### config.mk
export PLATFORM = ihp-sg13g2
export DESIGN_NAME = ivl_uvm_ovl_fire_collector
export DESIGN_NICKNAME = d
export VERILOG_FILES = /design/src/rtl/ivl_uvm_ovl_fire_collector.sv
export SDC_FILE = /design/constraint.sdc
export NUM_CORES = 1
export LEC_CHECK = 0
export BUFFER_PORTS_ARGS = -buffer_cell sg13g2_buf_1
export CAP_MARGIN = 40
export CORE_UTILIZATION = 35
export CTS_BUF_LIST = sg13g2_buf_16
export DETAILED_ROUTE_END_ITERATION = 7
export HOLD_SLACK_MARGIN = 0.03
export PLACE_DENSITY = 0.5
export SYNTH_ARGS = -nofsm -noshare
export SYNTH_HDL_FRONTEND = slang
export SYNTH_HIERARCHICAL = 1
export SYNTH_SLANG_ARGS = --single-unit
### constraint.sdc
create_clock -name clk -period 4.29 [get_ports clk]
set_clock_uncertainty 0.1 [all_clocks]
set_input_delay 1.287 -clock clk [delete_from_list [all_inputs] [get_ports clk]]
set_output_delay 1.287 -clock clk [all_outputs]
set_load 0.01 [all_outputs]
### src/rtl/ivl_uvm_ovl_fire_collector.sv
// OVL fire collector: per-checker saturating fail counts, sticky first-fail status, and a timestamped event FIFO.
// Events reach evt_valid one cycle after sampling; a full FIFO with no pop drops the candidate and flags overflow.

module ivl_uvm_ovl_fire_fifo #(
  parameter int W     = 8,
  parameter int DEPTH = 8
) (
  input  logic         clk,
  input  logic         rst_n,
  input  logic         flush,
  input  logic         push,
  input  logic [W-1:0] push_dat,
  input  logic         pop,
  output logic [W-1:0] head_dat,
  output logic         empty,
  output logic         full
);
  localparam int AW = $clog2(DEPTH);

  logic [AW-1:0] wr_ptr_q, wr_ptr_d;
  logic [AW-1:0] rd_ptr_q, rd_ptr_d;
  logic [AW:0]   count_q, count_d;
  logic [W-1:0]  mem_q [DEPTH];
  logic [W-1:0]  mem_d [DEPTH];
  logic          do_push;
  logic          do_pop;

  assign empty    = (count_q == '0);
  assign full     = (count_q == (AW+1)'(DEPTH));
  assign head_dat = mem_q[rd_ptr_q];

  always_comb begin
    do_pop   = pop & ~empty;
    // A full FIFO still takes a push when the head leaves in the same cycle.
    do_push  = push & (~full | do_pop);
    wr_ptr_d = wr_ptr_q;
    rd_ptr_d = rd_ptr_q;
    count_d  = count_q;
    mem_d    = mem_q;
    if (flush) begin
      wr_ptr_d = '0;
      rd_ptr_d = '0;
      count_d  = '0;
    end else begin
      if (do_push) begin
        mem_d[wr_ptr_q] = push_dat;
        wr_ptr_d        = wr_ptr_q + 1'b1;
      end
      if (do_pop) begin
        rd_ptr_d = rd_ptr_q + 1'b1;
      end
      case ({do_push, do_pop})
        2'b10:   count_d = count_q + 1'b1;
        2'b01:   count_d = count_q - 1'b1;
        default: count_d = count_q;
      endcase
    end
  end

  always_ff @(posedge clk or negedge rst_n) begin
    if (!rst_n) begin
      wr_ptr_q <= '0;
      rd_ptr_q <= '0;
      count_q  <= '0;
    end else begin
      wr_ptr_q <= wr_ptr_d;
      rd_ptr_q <= rd_ptr_d;
      count_q  <= count_d;
    end
  end

  always_ff @(posedge clk) begin
    mem_q <= mem_d;
  end
endmodule

module ivl_uvm_ovl_fire_collector #(
  parameter int NUM_CHK = 4,
  parameter int ID_W    = 4,
  parameter int CNT_W   = 8,
  parameter int TS_W    = 16,
  parameter int DEPTH   = 8
) (
  input  logic                 clk,
  input  logic                 reset,
  input  logic                 enable,
  input  logic                 clear,
  input  logic [3*NUM_CHK-1:0] fire_in,
  output logic                 evt_valid,
  input  logic                 evt_ready,
  output logic [ID_W-1:0]      evt_id,
  output logic [1:0]           evt_type,
  output logic [TS_W-1:0]      evt_time,
  input  logic [ID_W-1:0]      cnt_sel,
  output logic [CNT_W-1:0]     cnt_val,
  output logic                 any_fail,
  output logic [ID_W-1:0]      first_id,
  output logic                 overflow,
  output logic [CNT_W-1:0]     drop_cnt
);
  localparam int EW = ID_W + 2 + TS_W;
  localparam int SW = CNT_W + 7;
  localparam logic [CNT_W-1:0] CNT_MAX = {CNT_W{1'b1}};

  logic [TS_W-1:0]      ts_q, ts_d;
  logic [CNT_W-1:0]     cnt_q [NUM_CHK];
  logic [CNT_W-1:0]     cnt_d [NUM_CHK];
  logic                 any_fail_q, any_fail_d;
  logic [ID_W-1:0]      first_id_q, first_id_d;
  logic                 overflow_q, overflow_d;
  logic [CNT_W-1:0]     drop_cnt_q, drop_cnt_d;

  logic [3*NUM_CHK-1:0] fire_clean;
  logic                 sample;
  logic [NUM_CHK-1:0]   fires;
  logic [NUM_CHK-1:0]   fails;
  logic                 cand_vld;
  logic [ID_W-1:0]      cand_id;
  logic [1:0]           cand_type;
  logic                 fail_hit;
  logic [ID_W-1:0]      fail_id;
  logic [5:0]           n_fire;
  logic [5:0]           drop_inc;
  logic [SW-1:0]        drop_sum;
  logic                 pop;
  logic                 push_req;
  logic                 ovf_drop;
  logic                 fifo_empty;
  logic                 fifo_full;
  logic [EW-1:0]        head_dat;
  logic [ID_W-1:0]      head_id;
  logic [1:0]           head_type;
  logic [TS_W-1:0]      head_time;

  assign sample = enable & ~clear;
  assign pop    = evt_valid & evt_ready;

  // Only a definite 1 counts as a fire; X/Z on a checker output is ignored.
  always_comb begin
    fire_clean = '0;
    for (int i = 0; i < 3*NUM_CHK; i++) begin
      fire_clean[i] = (fire_in[i] === 1'b1);
    end
  end

  always_comb begin
    fires     = '0;
    fails     = '0;
    cand_vld  = 1'b0;
    cand_id   = '0;
    cand_type = 2'd0;
    fail_hit  = 1'b0;
    fail_id   = '0;
    n_fire    = '0;
    for (int k = 0; k < NUM_CHK; k++) begin
      fires[k] = sample & (|fire_clean[3*k +: 3]);
      fails[k] = sample & fire_clean[3*k];
      n_fire   = n_fire + 6'(fires[k]);
    end
    // Walk downwards so the lowest index is the one left standing.
    for (int k = NUM_CHK - 1; k >= 0; k--) begin
      if (fires[k]) begin
        cand_vld = 1'b1;
        cand_id  = ID_W'(k);
        if (fire_clean[3*k])        cand_type = 2'd0;
        else if (fire_clean[3*k+1]) cand_type = 2'd1;
        else                        cand_type = 2'd2;
      end
      if (fails[k]) begin
        fail_hit = 1'b1;
        fail_id  = ID_W'(k);
      end
    end
  end

  always_comb begin
    push_req = cand_vld;
    ovf_drop = push_req & fifo_full & ~pop;
    drop_inc = n_fire - 6'(cand_vld) + 6'(ovf_drop);
    drop_sum = SW'(drop_cnt_q) + SW'(drop_inc);
    ts_d     = ts_q + 1'b1;
    if (clear) begin
      any_fail_d = 1'b0;
      first_id_d = '0;
      overflow_d = 1'b0;
      drop_cnt_d = '0;
    end else begin
      any_fail_d = any_fail_q | fail_hit;
      first_id_d = (!any_fail_q && fail_hit) ? fail_id : first_id_q;
      overflow_d = overflow_q | ovf_drop;
      drop_cnt_d = (drop_sum > SW'(CNT_MAX)) ? CNT_MAX : drop_sum[CNT_W-1:0];
    end
    for (int k = 0; k < NUM_CHK; k++) begin
      if (clear)                              cnt_d[k] = '0;
      else if (fails[k] && cnt_q[k] != CNT_MAX) cnt_d[k] = cnt_q[k] + 1'b1;
      else                                    cnt_d[k] = cnt_q[k];
    end
  end

  always_ff @(posedge clk or negedge reset) begin
    if (!reset) begin
      ts_q       <= '0;
      cnt_q      <= '{default: '0};
      any_fail_q <= 1'b0;
      first_id_q <= '0;
      overflow_q <= 1'b0;
      drop_cnt_q <= '0;
    end else begin
      ts_q       <= ts_d;
      cnt_q      <= cnt_d;
      any_fail_q <= any_fail_d;
      first_id_q <= first_id_d;
      overflow_q <= overflow_d;
      drop_cnt_q <= drop_cnt_d;
    end
  end

  ivl_uvm_ovl_fire_fifo #(
    .W     (EW),
    .DEPTH (DEPTH)
  ) u_fifo (
    .clk      (clk),
    .rst_n    (reset),
    .flush    (clear),
    .push     (push_req),
    .push_dat ({cand_id, cand_type, ts_q}),
    .pop      (pop),
    .head_dat (head_dat),
    .empty    (fifo_empty),
    .full     (fifo_full)
  );

  assign {head_id, head_type, head_time} = head_dat;

  // Head fields read as zero while empty so reset leaves every output at 0.
  assign evt_valid = ~fifo_empty;
  assign evt_id    = evt_valid ? head_id   : '0;
  assign evt_type  = evt_valid ? head_type : 2'd0;
  assign evt_time  = evt_valid ? head_time : '0;

  always_comb begin
    cnt_val = '0;
    for (int k = 0; k < NUM_CHK; k++) begin
      if (cnt_sel == ID_W'(k)) cnt_val = cnt_q[k];
    end
  end

  assign any_fail = any_fail_q;
  assign first_id = first_id_q;
  assign overflow = overflow_q;
  assign drop_cnt = drop_cnt_q;
endmodule

---- Word-level counts from Yosys, hierarchy flattened ----
Cells that the tools add are included.
storage, ports and cells
  output and inout port bits .............. 45
  input bits .............................. 21
  logic and storage cells ................. 167
  register bits after elaboration ......... 248
cells by class
  magnitude comparators ................... 4
  equal/unequal tests ..................... 22
  reductions and logical operators ........ 22
  multiplexer cells ....................... 61
  bitwise logic cells ..................... 23
  $add $sub $neg .......................... 15
operator list
  operator               number
  $bwmux 176             1
  $mux 8                 14
  $bmux 22 s3            1
  $demux 22 s3           1
  $mux 22                3
  $mux 4                 10
  $add 8x1->8 const B    4
  $ne 8x8->1 const B     4
  $mux 2                 15
  $add 16x1->16 const B  1
  $mux 16                1
  $and 1x1->1            14
  $reduce_bool 2->1      7
  $eqx 1x1->1 const B    12
  $mux 3                 4
  $reduce_or 3->1        4
  $mux 1                 10
  $add 8x6->9            1
  $gt 9x8->1 const B     1
  $eq 4x2->1 const B     2
  $ge 4x4->1 const B     2
  $logic_not 4->1        2
  $not 3->4              2
  $pmux 4 s2             1
  19 further kinds       30

---- Longest topological paths before layout ----
Gate-level depths: netlist (run 1).
  depth in word-level cells ............... 14
  depth in mapped cells ................... 12
  mapped depth without buffers ............ 9

---- Cells and area by module ----
Netlist (run 1), hierarchy kept.
modules (own cells, without submodules)
  module                      seq. area each (um^2)  instances  area an instance (um^2)  cells each
  ivl_uvm_ovl_fire_fifo       9,111.9                1          15,848.7                 569
  ivl_uvm_ovl_fire_collector  2,939.3                1          6,166.4                  393

---- Least setup slack after synthesis (run 1) ----
No wires, ideal clock.
  path type ............................... input-to-output
  start point ............................. input port cnt_sel[0]
  end point ............................... output port cnt_val[0]
  cell stages on the path ................. 4
  data required time ...................... 2.903 ns
  buffers on the path ..................... 0
  data arrival time ....................... 1.946 ns
  setup slack ............................. 0.957 ns
  cell sequence ........................... inv_1 nor4_1 a22oi_1 nand2_1
on the way
  cells in the longest elaborated chain, start to end .. 5
  elaborated cells on any way between the ends .. 8
  classes of those cells .................. eq/ne (3); mux (4); reduce/logical (1)
RTL lines
  item                 line  RTL
  start, declared      94    input logic [ID_W-1:0] cnt_sel,
  $logic_not 4->1      244   if (cnt_sel == ID_W'(k)) cnt_val = cnt_q[k];
  $mux 8 (3 in a row)  244
  $mux 8 (*)           244
  end, declared        95    output logic [CNT_W-1:0] cnt_val,
Every way passes the cells marked *; elsewhere a longest branch is shown, timed or not.

---- Final worst setup path (run 1) ----
  start point ............................. input port cnt_sel[0]
  end point ............................... output port cnt_val[5]
The elaborated chain is that of the path after synthesis.

==> results of run 1 <==
==> synthesized netlist by cell type (15+ instances only) <==
cell type	instances	area, µm²
dfrbpq_1	246	12050
mux2_1	209	3792
nor2_1	62	450.0
buf_1	46	333.8
mux4_1	44	1677
nand2_1	37	268.5
nor2b_1	35	317.5
inv_1	31	168.7
a21oi_1	27	244.9
xor2_1	27	391.9
nand3_1	25	226.8
xnor2_1	22	319.3
a22oi_1	20	217.0
buf_2	19	172.4
nor3_1	17	154.2
o21ai_1	15	136.1
==> cell type report <==
cell class | instances | area share
sequential | 246 | 0.4729
multi-input combinational | 605 | 0.3525
clock buffer | 41 | 0.07298
tie | 180 | 0.05126
timing repair buffer | 151 | 0.04343
inverter | 31 | 0.006622
clock inverter | 1 | 0.0002848
==> power by group <==
part	internal (W)	switching, W	total [W]
Combinational	0.0000993	0.000108	0.000208
Sequential	0.00319	0.0000256	0.00321
Clock	0.00139	0.000706	0.00210
Total	0.00468	0.000840	0.00552
==> path summary, 6_finish.rpt <==
check                      cells past startpoint  slack [ns]               from           endpoint
max reg2reg                                    9        1.67  u_fifo/count_q[3]  u_fifo/mem_q[118]
max in group asynchronous                      3        2.21              reset           ts_q[13]
min                                            1        0.19           ts_q[11]           ts_q[11]
min reg2reg                                    1        0.19           ts_q[11]           ts_q[11]
max                                            7        0.85         cnt_sel[0]         cnt_val[5]
min in group asynchronous                      1        1.31              reset        drop_cnt[3]
==> cell families after synthesis <==
group                     after synthesis
DFF                                   246
other                                   2
xor gates and xnor gates               49
muxes                                 253
and+or+nand+nor                       230
buffers and inverters                 109
AOI/OAI and AO/OA                      73
==> layout by cell type (no fill, tap or decap), drive strengths merged, types with 29 or more instances in the layout <==
cell and n:
nand2 37, buf 192, a21oi 29, tiehi 176
nor2 62, mux4 44, mux2 209, inv 32
nor2b 37, dfrbpq 246
==> sequential cells by signal, summed over array words and instances, names as in the netlist <==
register and count:
any_fail 1, cnt_q 32, drop_cnt 8, first_id 2, overflow 1, ts_q 16
u_fifo/count_q 4, u_fifo/mem_q 176, u_fifo/rd_ptr_q 3, u_fifo/wr_ptr_q 3
==> through the flow <==
step	utilization	hold WS, ns	worst slack (ns)	cell area (µm²)
floorplan	-	0.1583	0.9567	23310
global placement	0.3844	0.1698	0.7800	23620
detailed placement	0.3844	0.1775	0.7129	23620
CTS	0.4147	0.1870	0.8627	25480
global route	0.4147	0.1971	0.7724	25480
finish	0.4147	0.1860	0.8501	25480
==> routing by layer <==
layer | vias to the layer above | routed length, µm | track usage
Metal4 | 0 | 88 | 0
Metal2 | 3400 | 19780 | 0.1386
Metal1 | 4045 | - | -
Metal3 | 34 | 18330 | 0.1086
Metal5 | - | 0 | 0
==> summary.md, run 1 <==
| Metric | Value |
|---|---|
| Routed wire length | `38200 µm` |
| Num Clock Sinks | `246` |
| Actual slew at the worst max-slew pin | `0.7423 ns` |
| Synthesized area | `0.02202 mm²` |
| Simple-gate share of the synthesized area | `0.09321` |
| Critical Path Most Common Cell | `buf_1` |
| Period utilization | `0.8018` |
| Crit-path leading delay family | `buffers and inverters` |
| Sequential-to-total area share from yosys stat | `0.5474` |
| Max-fanout violation count | `0` |
| Compound-Gate Fraction of Synth Area | `0.03409` |
| Core area | `0.06144 mm²` |
| Clock buffer count from CTS | `40` |
| Post-synthesis register bit count | `246` |
| Setup crit start kind | `input pin` |
| VDD IR max | `1974 µV` |
| Pwr Total | `0.005520 W` |
| Max_cap viols | `0` |
| Worst path required time | `2.90 ns` |
| DR WL/cell | `30.44 µm` |
| Mean Syn Cell Area | `22.89 µm²` |
| Die H | `285.8 µm` |
| Post-route insts no fill | `1255` |
| Core Rows | `65` |
| Tap cell count | `0` |
| Vias per inst | `5.959` |
| IO Pins | `66` |
| Area growth syn-to-layout | `15.75%` |
| Layout cell share with drive strength beyond 1 | `0.04940` |
| CTS Root Cell | `buf_16` |
| Initial DRT Pass Iterations | `4` |
| Largest family of logic cells by synthesized area | `multiplexers` |
| Worst Path Max Fanout | `8` |
| Primary FF master, synth | `dfrbpq_1` |
| Pleak | `2385 nW` |
| Yosys cell types | `38` |
| Worst Path Buf+Inv | `4` |
| Worst EP arrival | `2.05 ns` |
| Pwr/cell area | `216.6 mW/mm²` |
| CTS max path bufs | `3` |
| Gr ovfl total | `0` |
| # placed instances | `1213` |
| Final ANT Viol Nets | `0` |
| XOR/XNOR share of the synthesized area | `0.03231` |
| Worst Path Class, Setup | `input pin to output port` |
| Post-CTS sizing | `0` |
| Initial DRC Count | `271` |
| Critical Path Slowest Stage Cell | `buf_1` |
| DP Wirelength | `27890 µm` |
| Vias in the first global route | `8124` |
| CTS tree | `done` |
| Final setup violation count | `0` |
| Initial antenna violation count | `0` |
| Cts hold-fix bufs | `0` |
| Cells along the critical path | `buf_1 > inv_1 > nor4_1 > buf_1 > a22oi_1 > nand2_1 > buf_1` |
| Setup TNS Final | `0 ns` |
| Setup bufs post-CTS | `0` |
| GP Congestion | `0.5360` |
| DRC | `0` |
| Synth Instances | `962` |
| Slew Viols, Final | `0` |
| Die area | `0.08168 mm²` |
| Mux cell area share after synthesis | `0.2484` |
| Peak Freq | `290.7 MHz` |
| Relative slew slack | `0.7040` |
| Multi-input logic area | `0.008983 mm²` |
| Critical path's largest stage delay | `0.21 ns` |
| Die width | `285.8 µm` |
| Hold WC Path Type | `register to register` |
| RSZ-0062 raised after global routing | `no` |
| Register area | `0.01205 mm²` |
| Clk Latency, worst-skew pair | `0.26 ns` |
| First-pass GRT wire length | `57840 µm` |
| CP Capture Type | `output port` |
| Hold Violations, Final | `0` |
| Total Routing Usage GR | `0.06124` |
| FILL cells | `3635` |
| Syn. warnings | `4` |
| Fin crit period | `3.440 ns` |
| Nets@finish | `1276` |
| Pin count of the biggest net entering global routing | `9` |
| Status | `finished clean` |
| Initial Util | `0.3583` |
| CTS clk-pin slew, worst paths | `0.02 ns` |
| PortBufs | `63` |
| Ant diodes | `0` |
| CTS H-tree lvls | `3` |
| Routed vias | `7479` |
Note: power is estimated with default switching activity, not from simulation.
==> run 2: changes to the inputs <==
--- a/config.mk
+++ b/config.mk
@@ -5,6 +5,7 @@
 export SDC_FILE = /design/constraint.sdc
 export NUM_CORES = 1
 export LEC_CHECK = 0
+export ABC_AREA = 1
 export BUFFER_PORTS_ARGS = -buffer_cell sg13g2_buf_1
 export CAP_MARGIN = 40
 export CORE_UTILIZATION = 35
==> constraint.sdc (replaced) <==
create_clock -name clk -period 3.3 [get_ports clk]
set_clock_uncertainty 0.1 [all_clocks]
set_input_delay 0.99 -clock clk [delete_from_list [all_inputs] [get_ports clk]]
set_output_delay 0.99 -clock clk [all_outputs]
set_load 0.01 [all_outputs]
==> summary.md, run 2 <==
| Metric | Value |
|---|---|
| Flop pwr share | `0.539 (-0.043)` |
| CTS Root Cell | `buf_16` |
| VDD IR max | `6645 µV (+240%)` |
| Largest Register | `u_fifo/mem_q` |
| Setup bufs post-CTS | `0 (unchanged)` |
| Largest regs | `u_fifo/mem_q x176, cnt_q x32, ts_q x16` |
| Mean Syn Cell Area | `17.79 µm² (-22%)` |
| PortBufs | `63 (unchanged)` |
| Yosys cell types | `35 (-7.9%)` |
| Period utilization | `0.8820` |
| Actual slew at the worst max-slew pin | `0.5553 ns (-0.1870 ns)` |
| Synth Instances | `1221 (+27%)` |
| Synthesized area | `0.02172 mm² (-1.3%)` |
| Fin crit period | `2.911 ns` |
| Initial DRC Count | `347 (+28%)` |
| Vias per inst | `5.753 (-3.5%)` |
| Max reg flops | `176 (unchanged)` |
| Psw | `0.001846 W (+120%)` |
| Hold WC Path Type | `register to register` |
| Metal3 Wirelength | `19820 µm (+8.1%)` |
| Clock power frac | `0.310 (-0.071)` |
| Most frequent cells in the layout | `dfrbpq_1 (246), tiehi (176), buf_1 (168)` |
| Commonest cells in the netlist | `dfrbpq_1 (246), nand2_1 (147), mux2_1 (124)` |
| Core Rows | `65 (unchanged)` |
| FILL cells | `3760 (+3.4%)` |
| Final ANT Viol Nets | `0 (unchanged)` |
| RSZ-0062 raised after global routing | `no` |
| Relative slew slack | `0.7785 (+0.07457)` |
| Setup TNS Final | `0 ns (unchanged)` |
| Hold path depth | `1 (unchanged)` |
| IO Pins | `66 (unchanged)` |
| Routed wire length | `41610 µm (+8.9%)` |
| Die area | `0.08073 mm² (-1.2%)` |
| Status | `finished clean` |
| GP Congestion | `0.5216 (-2.7%)` |
| Setup crit start kind | `register` |
| R2R depth | `13 (+4)` |
| WL Metal2 | `21420 µm (+8.3%)` |
| Worst path required time | `2.21 ns (-0.69 ns)` |
| Syn. warnings | `4 (unchanged)` |
| First-pass GRT wire length | `64350 µm (+11%)` |
| Int Power | `0.006997 W (+50%)` |
| Min setup slack post-route | `0.3894 ns (-0.4607 ns)` |
| Vias in the first global route | `9434 (+16%)` |
| Area share of the largest cell type after synthesis | `0.5548 (+0.007375)` |
| Area growth syn-to-layout | `17.27%` |
| Nets@finish | `1559 (+22%)` |
| CTS tree | `done` |
| Setup WS pre-CTS | `0.1840 ns (-0.5288 ns)` |
| DP Wirelength | `31160 µm (+12%)` |
| Count leader, synth | `dfrbpq_1` |
| Ranking of synthesized cells by area | `dfrbpq_1 (55%), mux2_1 (10%), nand2_1 (4.9%), o21ai_1 (4.9%), a21oi_1 (3.3%)` |
| Die width | `284.1 µm (-0.58%)` |
| Ant diodes | `0 (unchanged)` |
| Worst Path Max Fanout | `8 (unchanged)` |
| DRC | `0 (unchanged)` |
| Cts hold-fix bufs | `0 (unchanged)` |
| Pwr/cell area | `347.2 mW/mm² (+60%)` |
| Net Sw Frac | `0.2087 (+0.05651)` |
| Primary FF master, synth | `dfrbpq_1` |
| Peak Freq | `343.6 MHz` |
| Routed vias | `8848 (+18%)` |
| Sequential-to-total area share from yosys stat | `0.5548 (+0.007375)` |
| Most common cell after layout, fill and taps aside | `dfrbpq_1` |
| DR WL/cell | `27.05 µm (-11%)` |
| Gate power share | `0.152 (+0.114)` |
| Clk Latency, worst-skew pair | `0.26 ns (about the same)` |
| Layout cell share with drive strength beyond 1 | `0.05332 (+0.003914)` |
| CTS max path bufs | `3 (unchanged)` |
| Die H | `284.1 µm (-0.58%)` |
| WL Metal4 | `364 µm (+310%)` |
| Worst EP arrival | `1.82 ns (-0.23 ns)` |
| Post-CTS sizing | `0 (unchanged)` |
| Max-fanout violation count | `0 (unchanged)` |
| CTS clk-pin slew, worst paths | `0.02 ns (about the same)` |
| Initial Util | `0.3556 (-0.002707)` |
| CP Capture Type | `output port` |
| Worst Path Class, Setup | `register to output port` |
| Initial antenna violation count | `0 (unchanged)` |
| Final setup violation count | `0 (unchanged)` |
| Gr ovfl total | `0 (unchanged)` |
| CTS H-tree lvls | `3 (unchanged)` |
| Pin count of the biggest net entering global routing | `9 (unchanged)` |
| Hold Violations, Final | `0 (unchanged)` |
| Initial DRT Pass Iterations | `4 (unchanged)` |
| Num Clock Sinks | `246 (unchanged)` |
| Pleak | `2344 nW (-1.7%)` |
| Post-synthesis register bit count | `246 (unchanged)` |
| Total Routing Usage GR | `0.06786 (+0.006613)` |
| Slew Viols, Final | `0 (unchanged)` |
| Tap cell count | `0 (unchanged)` |
| Leading area contributor after synthesis | `dfrbpq_1` |
| Max_cap viols | `0 (unchanged)` |
| Clock buffer count from CTS | `40 (unchanged)` |
| Core area | `0.06109 mm² (-0.58%)` |
## run 2: cell types whose count changed in the layout (fill, tap and decap cells not counted), moves of 14 or more
| cell | before | now |
|---|---|---|
| xor2_1 | 27 | 8 |
| a21oi_1 | 27 | 79 |
| nand2_1 | 37 | 147 |
| buf_1 | 145 | 168 |
| mux2_1 | 209 | 124 |
| mux4_1 | 44 | 0 |
| o21ai_1 | 15 | 117 |
| a221oi_1 | 5 | 33 |
| inv_1 | 31 | 120 |
| nor3_1 | 17 | 39 |
| a22oi_1 | 20 | 34 |
## run 2: area by class of cell
type | instances | area [µm²] | share of cell area
tie | 180 | 1306 | 0.05128
clock buffer | 41 | 1860 | 0.07300
clock inverter | 1 | 7.258 | 0.0002849
multi-input combinational | 764 | 8168 | 0.3206
inverter | 122 | 678.6 | 0.02664
sequential | 246 | 12050 | 0.4730
timing repair buffer | 184 | 1404 | 0.05512
## run 2: worst paths after layout
| path | startpoint | slack (ns) | end |
|---|---|---|---|
| max | u_fifo/rd_ptr_q[1] | 0.39 | evt_type[1] |
| min | ts_q[6] | 0.18 | ts_q[6] |
| max reg2reg | u_fifo/count_q[0] | 0.88 | u_fifo/mem_q[170] |
| min reg2reg | ts_q[6] | 0.18 | ts_q[6] |
| max in group asynchronous | reset | 1.51 | cnt_q[14] |
| min in group asynchronous | reset | 1.07 | drop_cnt[3] |
## run 2: cells by family (layout without fill, tap and decap cells)
group | count (synthesis) | after routing | synth area share
AOI/OAI and AO/OA | 267 | 267 | 0.1235
xor gates and xnor gates | 22 | 22 | 0.01470
buffers and inverters | 209 | 348 | 0.06858
DFF | 246 | 246 | 0.5548
muxes | 124 | 124 | 0.1036
other | 2 | 180 | 0.0006682
and+or+nand+nor | 351 | 351 | 0.1342
## run 2: power by group through the flow
stage | sequential (W) | combinational, W | clock (W)
after floorplan | 0.00475 | 0.000950 | 0
after global placement | 0.00480 | 0.00136 | 0
after detailed placement | 0.00480 | 0.00137 | 0
after CTS | 0.00477 | 0.00138 | 0.00277
after global routing | 0.00479 | 0.00153 | 0.00289
final | 0.00476 | 0.00134 | 0.00274
## run 2: routing by layer
layer | global-route usage | part of all wire
Metal4 | 0 | 0.0087
Metal3 | 0.1177 | 0.48
Metal5 | 0 | 0
Metal2 | 0.1571 | 0.51
## run 2: worst max-delay path: stages (launching register included)
cell and delay, ns:
dfrbpq_1 0.18, inv_1 0.14, nor2_1 0.19, buf_2 0.19, buf_1 0.22, buf_1 0.18
a221oi_1 0.12, a22oi_1 0.11, nor2b_1 0.12, buf_1 0.10
## run 2: metrics by stage
step                      hold slack (ns)  std cells  area (µm²)  utilization  power (W)
after floorplan                    0.1555       1399       23020            -   0.005703
after detailed placement           0.1837       1496       23610       0.3865   0.006165
final                              0.1849       1538       25480       0.4170   0.008846
after CTS                          0.1921       1538       25480       0.4170   0.008915
after global routing               0.2013       1538       25480       0.4170   0.009213
after global placement             0.1786       1496       23610       0.3865   0.006152
